File: src/rtl/uart_pkg.sv
// Shared UART definitions: FSM state encoding, idle line level and parity helper.
// Also intended for use by the receive stage.
package uart_pkg;

  typedef enum logic [2:0] {
    ST_IDLE   = 3'd0,
    ST_FETCH  = 3'd1,
    ST_LOAD   = 3'd2,
    ST_START  = 3'd3,
    ST_DATA   = 3'd4,
    ST_PARITY = 3'd5,
    ST_STOP   = 3'd6
  } uart_state_t;

  localparam logic TX_IDLE_LEVEL = 1'b1;

  // Even parity when odd=0: returned bit makes the total count of ones even.
  function automatic logic parity_bit(input logic [7:0] data, input logic odd);
    return (^data) ^ odd;
  endfunction

endpackage

File: src/rtl/uart_tx_stage_if.sv
// Byte handshake between the word-to-byte FIFO and the UART transmit stage.
// The FIFO side is the master; the transmit stage is the slave.
interface uart_tx_stage_if;
  logic       fifo_valid;
  logic       fifo_rd_en;
  logic [7:0] fifo_data;

  modport master (output fifo_valid, output fifo_data, input fifo_rd_en);
  modport slave  (input fifo_valid, input fifo_data, output fifo_rd_en);
endinterface

File: src/rtl/uart_baud_tick.sv
// Bit-period counter: counts 0..CLKS_PER_BIT-1 and flags the last cycle of each bit.
// Held at zero while clear is high.
module uart_baud_tick #(
  parameter int CLKS_PER_BIT = 16
) (
  input  logic clk,
  input  logic rst_n,
  input  logic clear,
  output logic bit_tick
);

  localparam int CNT_W = $clog2(CLKS_PER_BIT);
  localparam logic [CNT_W-1:0] CNT_LAST = CNT_W'(CLKS_PER_BIT - 1);

  logic [CNT_W-1:0] count;

  always_ff @(posedge clk or negedge rst_n) begin
    if (!rst_n) begin
      count <= '0;
    end else if (clear || (count == CNT_LAST)) begin
      count <= '0;
    end else begin
      count <= count + CNT_W'(1);
    end
  end

  assign bit_tick = ~clear & (count == CNT_LAST);

endmodule

File: src/rtl/uart_tx_stage.sv
// UART transmit stage: pops bytes from the FIFO and sends 8N1/8E1/8O1/8N2 frames, LSB first.
// tx is registered from the next-state value so the line changes exactly at state boundaries.
module uart_tx_stage
  import uart_pkg::*;
#(
  parameter int CLKS_PER_BIT = 16,
  parameter int PARITY_EN    = 0,
  parameter int PARITY_ODD   = 0,
  parameter int STOP_BITS    = 1
) (
  input  logic                   clk,
  input  logic                   rst_n,
  input  logic                   enable,
  uart_tx_stage_if.slave         fifo,
  output logic                   tx,
  output logic                   busy,
  output logic                   byte_done
);

  localparam logic STOP_LAST = (STOP_BITS == 2);

  uart_state_t state_q, state_d;
  logic [7:0]  shift_q, shift_d;
  logic [2:0]  bit_idx_q, bit_idx_d;
  logic        stop_idx_q, stop_idx_d;
  logic        parity_q, parity_d;
  logic        tx_q, tx_d;
  logic        byte_done_q;
  logic        frame_end;
  logic        rd_en;
  logic        baud_clear;
  logic        bit_tick;

  assign baud_clear = (state_q == ST_IDLE) || (state_q == ST_FETCH) || (state_q == ST_LOAD);

  uart_baud_tick #(
    .CLKS_PER_BIT(CLKS_PER_BIT)
  ) u_baud (
    .clk     (clk),
    .rst_n   (rst_n),
    .clear   (baud_clear),
    .bit_tick(bit_tick)
  );

  always_ff @(posedge clk or negedge rst_n) begin
    if (!rst_n) begin
      state_q     <= ST_IDLE;
      shift_q     <= '0;
      bit_idx_q   <= '0;
      stop_idx_q  <= 1'b0;
      parity_q    <= 1'b0;
      tx_q        <= TX_IDLE_LEVEL;
      byte_done_q <= 1'b0;
    end else begin
      state_q     <= state_d;
      shift_q     <= shift_d;
      bit_idx_q   <= bit_idx_d;
      stop_idx_q  <= stop_idx_d;
      parity_q    <= parity_d;
      tx_q        <= tx_d;
      byte_done_q <= frame_end;
    end
  end

  always_comb begin
    state_d    = state_q;
    shift_d    = shift_q;
    bit_idx_d  = bit_idx_q;
    stop_idx_d = stop_idx_q;
    parity_d   = parity_q;
    rd_en      = 1'b0;
    frame_end  = 1'b0;

    case (state_q)
      ST_IDLE: begin
        if (enable && fifo.fifo_valid) state_d = ST_FETCH;
      end
      ST_FETCH: begin
        rd_en   = 1'b1;
        state_d = ST_LOAD;
      end
      ST_LOAD: begin
        shift_d    = fifo.fifo_data;
        parity_d   = parity_bit(fifo.fifo_data, PARITY_ODD != 0);
        bit_idx_d  = '0;
        stop_idx_d = 1'b0;
        state_d    = ST_START;
      end
      ST_START: begin
        if (bit_tick) state_d = ST_DATA;
      end
      ST_DATA: begin
        if (bit_tick) begin
          shift_d = {1'b0, shift_q[7:1]};
          if (bit_idx_q == 3'd7) begin
            state_d = (PARITY_EN != 0) ? ST_PARITY : ST_STOP;
          end else begin
            bit_idx_d = bit_idx_q + 3'd1;
          end
        end
      end
      ST_PARITY: begin
        if (bit_tick) state_d = ST_STOP;
      end
      ST_STOP: begin
        if (bit_tick) begin
          if (stop_idx_q == STOP_LAST) begin
            frame_end = 1'b1;
            // enable is only consulted here and in IDLE, so a drop mid-frame lets it finish
            state_d   = (enable && fifo.fifo_valid) ? ST_FETCH : ST_IDLE;
          end else begin
            stop_idx_d = 1'b1;
          end
        end
      end
      default: state_d = ST_IDLE;
    endcase

    case (state_d)
      ST_START:  tx_d = 1'b0;
      ST_DATA:   tx_d = shift_d[0];
      ST_PARITY: tx_d = parity_d;
      default:   tx_d = TX_IDLE_LEVEL;
    endcase
  end

  assign fifo.fifo_rd_en = rd_en;
  assign tx              = tx_q;
  assign busy            = (state_q != ST_IDLE);
  assign byte_done       = byte_done_q;

endmodule

File: src/flat_wrapper.sv
// flat-port wrapper written by rule: the top's interface ports become plain ports
module uart_tx_stage_flat import uart_pkg::*;
#(
  parameter int CLKS_PER_BIT = 16,
  parameter int PARITY_EN    = 0,
  parameter int PARITY_ODD   = 0,
  parameter int STOP_BITS    = 1
)
  (clk, rst_n, enable, tx, busy, byte_done, fifo_fifo_valid, fifo_fifo_data, fifo_fifo_rd_en);
  uart_tx_stage_if fifo_i ();
  input  logic clk;
  input  logic rst_n;
  input  logic enable;
  output logic tx;
  output logic busy;
  output logic byte_done;
  input wire logic [$bits(fifo_i.fifo_valid)-1:0] fifo_fifo_valid;
  input wire logic [$bits(fifo_i.fifo_data)-1:0] fifo_fifo_data;
  output wire logic [$bits(fifo_i.fifo_rd_en)-1:0] fifo_fifo_rd_en;
  assign fifo_i.fifo_valid = fifo_fifo_valid;
  assign fifo_i.fifo_data = fifo_fifo_data;
  assign fifo_fifo_rd_en = fifo_i.fifo_rd_en;
  uart_tx_stage #(.CLKS_PER_BIT(CLKS_PER_BIT), .PARITY_EN(PARITY_EN), .PARITY_ODD(PARITY_ODD), .STOP_BITS(STOP_BITS)) u_core (.clk(clk), .rst_n(rst_n), .enable(enable), .fifo(fifo_i), .tx(tx), .busy(busy), .byte_done(byte_done));
endmodule
File: config.mk
export PLATFORM = ihp-sg13g2
export DESIGN_NAME = uart_tx_stage_flat
export DESIGN_NICKNAME = d
export VERILOG_FILES = /design/src/rtl/uart_pkg.sv /design/src/rtl/uart_tx_stage_if.sv /design/src/rtl/uart_baud_tick.sv /design/src/rtl/uart_tx_stage.sv /design/src/flat_wrapper.sv
export SDC_FILE = /design/constraint.sdc
export NUM_CORES = 1
export LEC_CHECK = 0
export BUFFER_PORTS_ARGS = -buffer_cell sg13g2_buf_1
export CORE_MARGIN = 25
export CORE_UTILIZATION = 40
export CTS_BUF_LIST = sg13g2_buf_4 sg13g2_buf_8
export CTS_CLUSTER_SIZE = 8
export DETAILED_ROUTE_END_ITERATION = 16
export PLACE_DENSITY = 0.58
export SLEW_MARGIN = 40
export SYNTH_ARGS = -nofsm -noshare
export SYNTH_HDL_FRONTEND = slang
export SYNTH_SLANG_ARGS = --single-unit
File: constraint.sdc
create_clock -name clk -period 1.35 [get_ports clk]
set_input_delay 0 -clock clk [delete_from_list [all_inputs] [get_ports clk]]
set_output_delay 0 -clock clk [all_outputs]
set_load 0.03 [all_outputs]
==> flow_summary.html, run 1 <==
<table>
<tr><th>Metric</th><th>Value</th></tr>
<tr><th colspan="2">Die</th></tr>
<tr><td>Number of cell rows</td><td>18</td></tr>
<tr><td>Standard cell core area</td><td>around 0.0049 sq mm</td></tr>
<tr><td>Area enclosed by the die boundary</td><td>0.0150 sq mm</td></tr>
<tr><td>Initial cell density of the core</td><td>43.0%</td></tr>
<tr><td>Vertical die dimension</td><td>~120 um</td></tr>
<tr><td>Number of ports placed on the die boundary</td><td>16</td></tr>
<tr><td>TAP cells</td><td>0</td></tr>
<tr><td>DIE WIDTH</td><td>around 120 um</td></tr>
<tr><th colspan="2">Global routing</th></tr>
<tr><td>GR Util All Layers</td><td>3.73%</td></tr>
<tr><td>Gr ovfl total</td><td>0</td></tr>
<tr><td>Global-route wire length before repair</td><td>6150 um</td></tr>
<tr><td>Number of antenna violations at the first check in global routing</td><td>0</td></tr>
<tr><td>Number of global-route vias before repair</td><td>approximately 1,000</td></tr>
<tr><td>Largest net degree at the start of global routing</td><td>9</td></tr>
<tr><th colspan="2">Power and ir drop</th></tr>
<tr><td>Internal power</td><td>about 1.0 mW</td></tr>
<tr><td>Worst vdd rail ir drop</td><td>0.00276 V</td></tr>
<tr><td>Switching fraction of total power</td><td>15.1%</td></tr>
<tr><td>Net switching power figure</td><td>about 0.19 mW</td></tr>
<tr><td>Portion of total power attributed to sequential cells</td><td>71.9%</td></tr>
<tr><td>Gate power share</td><td>4.6%</td></tr>
<tr><td>Clock share of power</td><td>23.5%</td></tr>
<tr><td>Static power due to leakage</td><td>170 nW</td></tr>
<tr><td>Power per cell area</td><td>536 mW/mm^2</td></tr>
<tr><th colspan="2">Worst hold path</th></tr>
<tr><td>Cell count of the worst hold path</td><td>3</td></tr>
<tr><td>Worst Hold Launch</td><td>fifo_fifo_data[4]</td></tr>
<tr><td>Hold-critical path endpoint</td><td>u_core.shift_q[4]</td></tr>
<tr><td>Path category of the worst min-delay check</td><td>in2reg</td></tr>
<tr><th colspan="2">Synthesis</th></tr>
<tr><td>Number of instances in the synthesized netlist</td><td>roughly 130</td></tr>
<tr><td>Biggest area consumer among synthesized cells</td><td>dfrbpq_1</td></tr>
<tr><td>Sequential fraction of the synthesis area</td><td>around half</td></tr>
<tr><td>Flip-flop and latch count after synthesis</td><td>22</td></tr>
<tr><td>Net count after synthesis</td><td>between 100 and 150</td></tr>
<tr><td>Top cells by area in the synthesized netlist</td><td>dfrbpq_1 51%, nand2_1 7.2%, xnor2_1 6.2%</td></tr>
<tr><td>Area share of the leading cell type in the synthesized netlist</td><td>51.2%</td></tr>
<tr><td>Synthesized area per cell</td><td>16.4 sq um</td></tr>
<tr><td>Number of library cell types mapped by synthesis</td><td>24</td></tr>
<tr><td>Yosys warnings</td><td>1</td></tr>
<tr><td>Cell Area, Synth</td><td>~0.0021 sq mm</td></tr>
<tr><th colspan="2">CTS</th></tr>
<tr><td>Post-CTS Resized</td><td>0</td></tr>
<tr><td>Clock tree from TritonCTS</td><td>done</td></tr>
<tr><td>Maximum buffer depth of the clock tree</td><td>2</td></tr>
<tr><td>TritonCTS Sinks</td><td>22</td></tr>
<tr><td>Buffer type at the clock tree root</td><td>buf_4</td></tr>
<tr><td>Total number of H-tree levels</td><td>2</td></tr>
<tr><td>Clock transition at the registers of the reported paths</td><td>about 0.050 ns</td></tr>
<tr><td>Number of buffers inserted during clock tree synthesis</td><td>5</td></tr>
<tr><td>Skew-Pair Late Insertion Delay</td><td>0.19 ns</td></tr>
<tr><th colspan="2">STA</th></tr>
<tr><td>Unrepaired setup endpoints after global routing</td><td>false</td></tr>
<tr><td>Maximum frequency from static timing analysis</td><td>0.843 GHz</td></tr>
<tr><td>Setup violators final</td><td>0</td></tr>
<tr><td>Slew of the pin with the lowest slew margin</td><td>0.299 ns</td></tr>
<tr><td>Normalized max-slew margin</td><td>88.1%</td></tr>
<tr><td>Time the final worst path needs with I/O delays and setup</td><td>1.19 ns</td></tr>
<tr><td>Final cycle utilization of the critical path</td><td>87.9%</td></tr>
<tr><td>Number of max-fanout violations in the final report</td><td>0</td></tr>
<tr><td>Post-Route Skew</td><td>~0.0042 ns</td></tr>
<tr><td>Final Hold Fails</td><td>0</td></tr>
<tr><td>Post-Route Setup TNS</td><td>0 ns</td></tr>
<tr><td>Min Hold Slack</td><td>0.0212 ns</td></tr>
<tr><td>Fin. max-slew vios</td><td>0</td></tr>
<tr><th colspan="2">Worst setup path</th></tr>
<tr><td>Setup slack of the most critical reg-to-reg path</td><td>0.16 ns</td></tr>
<tr><td>Capture instance of the worst register-to-register path</td><td>u_core.tx</td></tr>
<tr><td>Largest fanout of any net on the critical path</td><td>7</td></tr>
<tr><td>Critical Path Source Type</td><td>flip-flop</td></tr>
<tr><td>R2R depth</td><td>6</td></tr>
<tr><td>Required time worst endpoint</td><td>1.42 ns</td></tr>
<tr><td>Data arrival, critical path</td><td>~1.3 ns</td></tr>
<tr><td>Crit end category</td><td>flip-flop</td></tr>
<tr><td>WS Path Type</td><td>reg2reg</td></tr>
<tr><td>RR Startpoint</td><td>u_core.state_q[0]</td></tr>
<tr><td>First element of the critical path</td><td>u_core.state_q[0]</td></tr>
<tr><th colspan="2">Placed design</th></tr>
<tr><td>Detail Placement HPWL</td><td>2950 um</td></tr>
<tr><td>Routability cong.</td><td>0.474</td></tr>
<tr><td>Total of buffers placed on input and output ports</td><td>15</td></tr>
<tr><td>Post-Place Cells</td><td>roughly 150</td></tr>
<tr><th colspan="2">Cells and area</th></tr>
<tr><td>Diode count</td><td>0</td></tr>
<tr><td>Growth of design area from synthesis to finish</td><td>9.31%</td></tr>
<tr><td>Most common cell after layout, fill and taps aside</td><td>buf_1</td></tr>
<tr><td>Commonest cells after routing, fill and taps aside</td><td>23 x buf_1, 22 x dfrbpq_1, 21 x nand2_1</td></tr>
<tr><td>Proportion of layout cells with a drive suffix above 1</td><td>5.19%</td></tr>
<tr><td>Final-stage net count</td><td>166</td></tr>
<tr><td>Number of standard cells in the layout, taps in and fillers out</td><td>154</td></tr>
<tr><td>Filler cell count in the final layout</td><td>312</td></tr>
<tr><th colspan="2">Drt</th></tr>
<tr><td>DR DRC count</td><td>0</td></tr>
<tr><td>Number of nets still failing antenna checks after routing</td><td>0</td></tr>
<tr><td>Via-per-instance ratio</td><td>6.21</td></tr>
<tr><td>Total vias in the final route</td><td>957</td></tr>
<tr><td>Number of detailed-routing iterations run before antenna repair</td><td>4</td></tr>
<tr><td>DRC violation total after the first TritonRoute iteration</td><td>71</td></tr>
<tr><td>Average routed wire per standard cell</td><td>24.8 um</td></tr>
<tr><td>Routed wire length</td><td>3820 um</td></tr>
<tr><th colspan="2">Run</th></tr>
<tr><td># Max-Cap Violations</td><td>0</td></tr>
<tr><th colspan="2">Run status</th></tr>
<tr><td>Outcome</td><td>finished, final reports clean</td></tr>
</table>
-- worst max-delay path by stage --
stage                     slack (ns)  cells after the start             endpoint
final                           0.16                      6            u_core.tx
after global routing            0.05                      6            u_core.tx
after CTS                       0.17                      5    u_core.shift_q[3]
after detailed placement        0.18                      5    u_core.shift_q[3]
after global placement          0.24                      6            u_core.tx
after floorplan                 0.38                      5  u_core.bit_idx_q[1]
-- sequential cells by signal, indices dropped and copies added, names as in the netlist --
| signal | cells |
|---|---|
| u_core.u_baud.count | 4 |
| u_core.byte_done | 1 |
| u_core.stop_idx_q | 1 |
| u_core.parity_q | 1 |
| u_core.shift_q | 8 |
| u_core.bit_idx_q | 3 |
| u_core.tx | 1 |
| u_core.state_q | 3 |
-- power by group through the flow --
stage                     registers (mW)  clock network [mW]  logic [mW]
after global routing               0.886               0.328      0.0638
after detailed placement           0.895                   0      0.0556
after global placement             0.895                   0      0.0543
final                              0.886               0.290      0.0566
after CTS                          0.886               0.301      0.0576
after floorplan                    0.893                   0      0.0303
-- critical path: stages, from the launching register on --
cell and delay [ns]:
dfrbpq_1 0.24, buf_1 0.17, inv_1 0.15, nor3_1 0.25, a21oi_1 0.10, nand4_1 0.08
o21ai_1 0.08
-- cells by family (layout without fill, tap and decap cells) --
| logic type | count (synthesis) | in the layout | synth area share (%) |
|---|---|---|---|
| compound gates | 26 | 26 | 11.9 |
| xor+xnor | 10 | 10 | 6.90 |
| buf+inv | 12 | 38 | 5.17 |
| flops | 22 | 22 | 51.2 |
| simple gates | 58 | 58 | 24.8 |
-- area by class of cell --
| type | instances | area, sq um | share of cell area [%] |
|---|---|---|---|
| sequential | 22 | 1080 | 46.8 |
| multi-input combinational | 94 | 918 | 39.9 |
| timing repair buffer | 24 | 183 | 7.97 |
| clock buffer | 5 | 72.6 | 3.15 |
| inverter | 7 | 38.1 | 1.66 |
| clock inverter | 2 | 10.9 | 0.473 |
-- metal layers --
metal   wire length [um]  global-route usage [%]  vias up
Metal5                 0                       0        -
Metal2              2000                    9.49      429
Metal4                73                       0        0
Metal1                 -                       -      515
Metal3              1750                    5.85       13
-- synthesized netlist by cell type (all sizes together) --
| library cell | number |
|---|---|
| nand2b | 2 |
| nor4 | 2 |
| nor2b | 1 |
| buf | 5 |
| xor2 | 1 |
| a22oi | 8 |
| inv | 7 |
| and3 | 1 |
| or2 | 1 |
| nor2 | 10 |
| xnor2 | 9 |
| and4 | 2 |
| nand4 | 5 |
| a21oi | 8 |
| dfrbpq | 22 |
| o21ai | 10 |
| nand3 | 6 |
| nand3b | 2 |
| nand2 | 21 |
| nor3 | 5 |
-- metrics by stage --
stage / instance area (sq um) / utilization [%] / setup slack, ns / power (mW)
after floorplan: 2100 / - / 0.375 / 0.923
after global placement: 2200 / 44.9 / 0.241 / 0.949
after detailed placement: 2200 / 44.9 / 0.183 / 0.950
after CTS: 2300 / 47.0 / 0.169 / 1.24
after global routing: 2300 / 47.0 / 0.0494 / 1.28
final: 2300 / 47.0 / 0.164 / 1.23
-- what timing repair did --
item,4_1_cts,5_1_grt
hold buffers,1,0
endpoints found under the hold margin,1,0
setup buffers,0,0
setup endpoints to repair,0,0
No activity file was read; power rests on OpenSTA's default activity.
==> run 2: changes to the inputs <==
==> constraint.sdc (replaced) <==
create_clock -name clk -period 1.2 [get_ports clk]
set_input_delay 0 -clock clk [delete_from_list [all_inputs] [get_ports clk]]
set_output_delay 0 -clock clk [all_outputs]
set_load 0.03 [all_outputs]
==> flow_summary.html, run 2 (synthesis gave the netlist of run 1 again) <==
<table>
<tr><th>Metric</th><th>Value</th></tr>
<tr><th colspan="2">Worst setup path</th></tr>
<tr><td>Crit path max-delay family</td><td>simple AND/OR/NAND/NOR gates</td></tr>
<tr><td>Crit end category</td><td>flip-flop</td></tr>
<tr><td>CP max stage delay</td><td>0.25 ns (about the same)</td></tr>
<tr><td>WS Path Type</td><td>reg2reg</td></tr>
<tr><td>RR Startpoint</td><td>u_core.u_baud.count[1]</td></tr>
<tr><td>Data arrival, critical path</td><td>1.14 ns (-0.12 ns)</td></tr>
<tr><td>Slowest cell on the critical path</td><td>nand4_1</td></tr>
<tr><td>Buffering stage count on the worst path with inverters included</td><td>1 (-1)</td></tr>
<tr><td>Critical Path Source Type</td><td>flip-flop</td></tr>
<tr><td>Cell breakdown of the critical path</td><td>buf_2, nand4_1, o21ai_1, nand3_1, nand4_1, o21ai_1</td></tr>
<tr><td>Required time worst endpoint</td><td>1.27 ns (-0.15 ns)</td></tr>
<tr><td>First element of the critical path</td><td>u_core.u_baud.count[1]</td></tr>
<tr><td>Largest fanout of any net on the critical path</td><td>5 (-2)</td></tr>
<tr><th colspan="2">Worst hold path</th></tr>
<tr><td>Worst Hold Launch</td><td>fifo_fifo_data[4]</td></tr>
<tr><td>Path category of the worst min-delay check</td><td>in2reg</td></tr>
<tr><th colspan="2">Global routing</th></tr>
<tr><td>Largest net degree at the start of global routing</td><td>9 (unchanged)</td></tr>
<tr><td>GR Util All Layers</td><td>3.51% (-0.22 points)</td></tr>
<tr><td>Number of global-route vias before repair</td><td>1,014 (-0.69%)</td></tr>
<tr><td>Global-route wire length before repair</td><td>6110 um (-0.70%)</td></tr>
<tr><td>Number of antenna violations at the first check in global routing</td><td>0 (unchanged)</td></tr>
<tr><td>Gr ovfl total</td><td>0 (unchanged)</td></tr>
<tr><th colspan="2">Drt</th></tr>
<tr><td>Routed wire length</td><td>3830 um (+0.26%)</td></tr>
<tr><td>Number of nets still failing antenna checks after routing</td><td>0 (unchanged)</td></tr>
<tr><td>DRC violation total after the first TritonRoute iteration</td><td>86 (+21%)</td></tr>
<tr><td>Number of detailed-routing iterations run before antenna repair</td><td>4 (unchanged)</td></tr>
<tr><td>Total vias in the final route</td><td>992 (+3.7%)</td></tr>
<tr><td>Average routed wire per standard cell</td><td>23.6 um (-4.7%)</td></tr>
<tr><td>Via-per-instance ratio</td><td>6.12 (-1.5%)</td></tr>
<tr><td>DR DRC count</td><td>0 (unchanged)</td></tr>
<tr><th colspan="2">Die</th></tr>
<tr><td>Vertical die dimension</td><td>123 um (unchanged)</td></tr>
<tr><td>Standard cell core area</td><td>0.00490 sq mm (unchanged)</td></tr>
<tr><td>Initial cell density of the core</td><td>43.0% (unchanged)</td></tr>
<tr><td>DIE WIDTH</td><td>123 um (unchanged)</td></tr>
<tr><td>Number of cell rows</td><td>18 (unchanged)</td></tr>
<tr><td>Number of ports placed on the die boundary</td><td>16 (unchanged)</td></tr>
<tr><td>Area enclosed by the die boundary</td><td>0.0150 sq mm (unchanged)</td></tr>
<tr><td>TAP cells</td><td>0 (unchanged)</td></tr>
<tr><th colspan="2">STA</th></tr>
<tr><td>Post-Route Skew</td><td>0.00859 ns (+0.00438 ns)</td></tr>
<tr><td>Min Hold Slack</td><td>0.0239 ns (+0.00274 ns)</td></tr>
<tr><td>Maximum frequency from static timing analysis</td><td>0.936 GHz (+11%)</td></tr>
<tr><td>Time the final worst path needs with I/O delays and setup</td><td>1.07 ns (-0.118 ns)</td></tr>
<tr><td>Setup violators final</td><td>0 (unchanged)</td></tr>
<tr><td>Number of max-fanout violations in the final report</td><td>0 (unchanged)</td></tr>
<tr><td>Final cycle utilization of the critical path</td><td>89.0% (+1.1 points)</td></tr>
<tr><td>Slew of the pin with the lowest slew margin</td><td>0.264 ns (-0.0346 ns)</td></tr>
<tr><td>Post-Route Setup TNS</td><td>0 ns (unchanged)</td></tr>
<tr><td>Fin. max-slew vios</td><td>0 (unchanged)</td></tr>
<tr><td>Final Hold Fails</td><td>0 (unchanged)</td></tr>
<tr><td>Unrepaired setup endpoints after global routing</td><td>false</td></tr>
<tr><td>Normalized max-slew margin</td><td>89.5% (+1.4 points)</td></tr>
<tr><th colspan="2">CTS</th></tr>
<tr><td>TritonCTS Sinks</td><td>22 (unchanged)</td></tr>
<tr><td>Clock transition at the registers of the reported paths</td><td>0.05 ns (about the same)</td></tr>
<tr><td>Number of buffers inserted during clock tree synthesis</td><td>5 (unchanged)</td></tr>
<tr><td>Total number of H-tree levels</td><td>2 (unchanged)</td></tr>
<tr><td>Maximum buffer depth of the clock tree</td><td>2 (unchanged)</td></tr>
<tr><td>Clock tree from TritonCTS</td><td>done</td></tr>
<tr><td>Skew-Pair Late Insertion Delay</td><td>0.19 ns (about the same)</td></tr>
<tr><td>Buffer type at the clock tree root</td><td>buf_4</td></tr>
<tr><th colspan="2">Cells and area</th></tr>
<tr><td>Final-stage net count</td><td>174 (+4.8%)</td></tr>
<tr><td>Growth of design area from synthesis to finish</td><td>12.7%</td></tr>
<tr><td>Commonest cells after routing, fill and taps aside</td><td>27 x buf_1, 22 x dfrbpq_1, 21 x nand2_1</td></tr>
<tr><td>Largest registers</td><td>u_core.shift_q x8, u_core.u_baud.count x4</td></tr>
<tr><td>Final std cell area, no fill</td><td>0.00237 sq mm (+3.1%)</td></tr>
<tr><td>Most flops, register</td><td>u_core.shift_q</td></tr>
<tr><td>Number of standard cells in the layout, taps in and fillers out</td><td>162 (+5.2%)</td></tr>
<tr><td>Combined flip-flop and latch cell area</td><td>0.00108 sq mm (unchanged)</td></tr>
<tr><td>Number of flip-flops under the largest register name</td><td>8 (unchanged)</td></tr>
<tr><td>Most common cell after layout, fill and taps aside</td><td>buf_1</td></tr>
<tr><td>Proportion of layout cells with a drive suffix above 1</td><td>8.64% (+3.4 points)</td></tr>
<tr><td>Utilization after layout</td><td>48.4% (+1.4 points)</td></tr>
<tr><td>Diode count</td><td>0 (unchanged)</td></tr>
<tr><td>Filler cell count in the final layout</td><td>294 (-5.8%)</td></tr>
<tr><td>Area used by multi-input combinational logic</td><td>924 sq um (+0.59%)</td></tr>
<tr><th colspan="2">Power and ir drop</th></tr>
<tr><td>Worst vdd rail ir drop</td><td>0.00401 V (+45%)</td></tr>
<tr><td>Static power due to leakage</td><td>169 nW (-0.44%)</td></tr>
<tr><td>Power per cell area</td><td>584 mW/mm^2 (+9.1%)</td></tr>
<tr><th colspan="2">Run</th></tr>
<tr><td># Max-Cap Violations</td><td>0 (unchanged)</td></tr>
<tr><th colspan="2">Placed design</th></tr>
<tr><td>Placed inst area</td><td>0.00223 sq mm (+1.5%)</td></tr>
<tr><td>Total of buffers placed on input and output ports</td><td>15 (unchanged)</td></tr>
<tr><td>Post-Place Cells</td><td>150 (+2.7%)</td></tr>
<tr><td>Routability cong.</td><td>0.474 (about the same)</td></tr>
<tr><td>Detail Placement HPWL</td><td>2880 um (-2.4%)</td></tr>
<tr><th colspan="2">Run status</th></tr>
<tr><td>Outcome</td><td>finished, final reports clean</td></tr>
</table>
-- run 2: changes by cell type in the layout (fill, tap and decap cells not counted), sizes merged --
cell | previous run | this run
buf | 28 | 36
-- run 2: worst paths after layout --
path	end	slack [ns]	depth (start not counted)
setup / recovery	u_core.tx	0.13	6
hold / removal	u_core.shift_q[4]	0.02	3
setup reg to reg	u_core.tx	0.13	6
hold reg to reg	u_core.shift_q[1]	0.29	2
max in group asynchronous	u_core.byte_done	0.77	2
min in group asynchronous	u_core.shift_q[3]	0.14	1
-- run 2: power by group --
group / internal, mW / switching [mW]
registers: 0.988 / 0.00801
logic: 0.0298 / 0.0341
clock network: 0.159 / 0.167
total: 1.18 / 0.209
-- run 2: stage by stage --
stage / power, mW / worst slack (ns)
finish: 1.39 / 0.132
global route: 1.43 / 0.00128
CTS: 1.40 / 0.0936
detailed placement: 1.07 / 0.104
global placement: 1.07 / 0.104
floorplan: 1.04 / 0.225
-- run 2: tightest hold or removal path, cell delays in order --
cell and delay, ns:
buf_1 0.07, a22oi_1 0.06, nand2_1 0.05
-- run 2: layout make-up --
cell class                      instances  share of cell area [%]
Sequential cell                        22                    45.4
Inverter                                7                    1.61
Clock buffer                            5                    3.06
Timing Repair Buffer                   32                    10.5
Multi-Input combinational cell         94                    38.9
Clock inverter                          2                   0.459
-- run 2: timing repair --
item,in CTS,in global routing
hold buffers,1,0
endpoints found under the setup margin,0,8
setup buffers,0,4
resized for setup,0,3
endpoints found under the hold margin,1,0
-- run 2: layer usage --
metal / vias up / wire length (um) / track usage, % / share of wire, %
Metal3: 22 / 1790 / 5.99 / 47
Metal5: - / 0 / 0 / 0
Metal1: 528 / - / - / -
Metal4: 0 / 86 / 0 / 2.2
Metal2: 442 / 1950 / 8.29 / 51
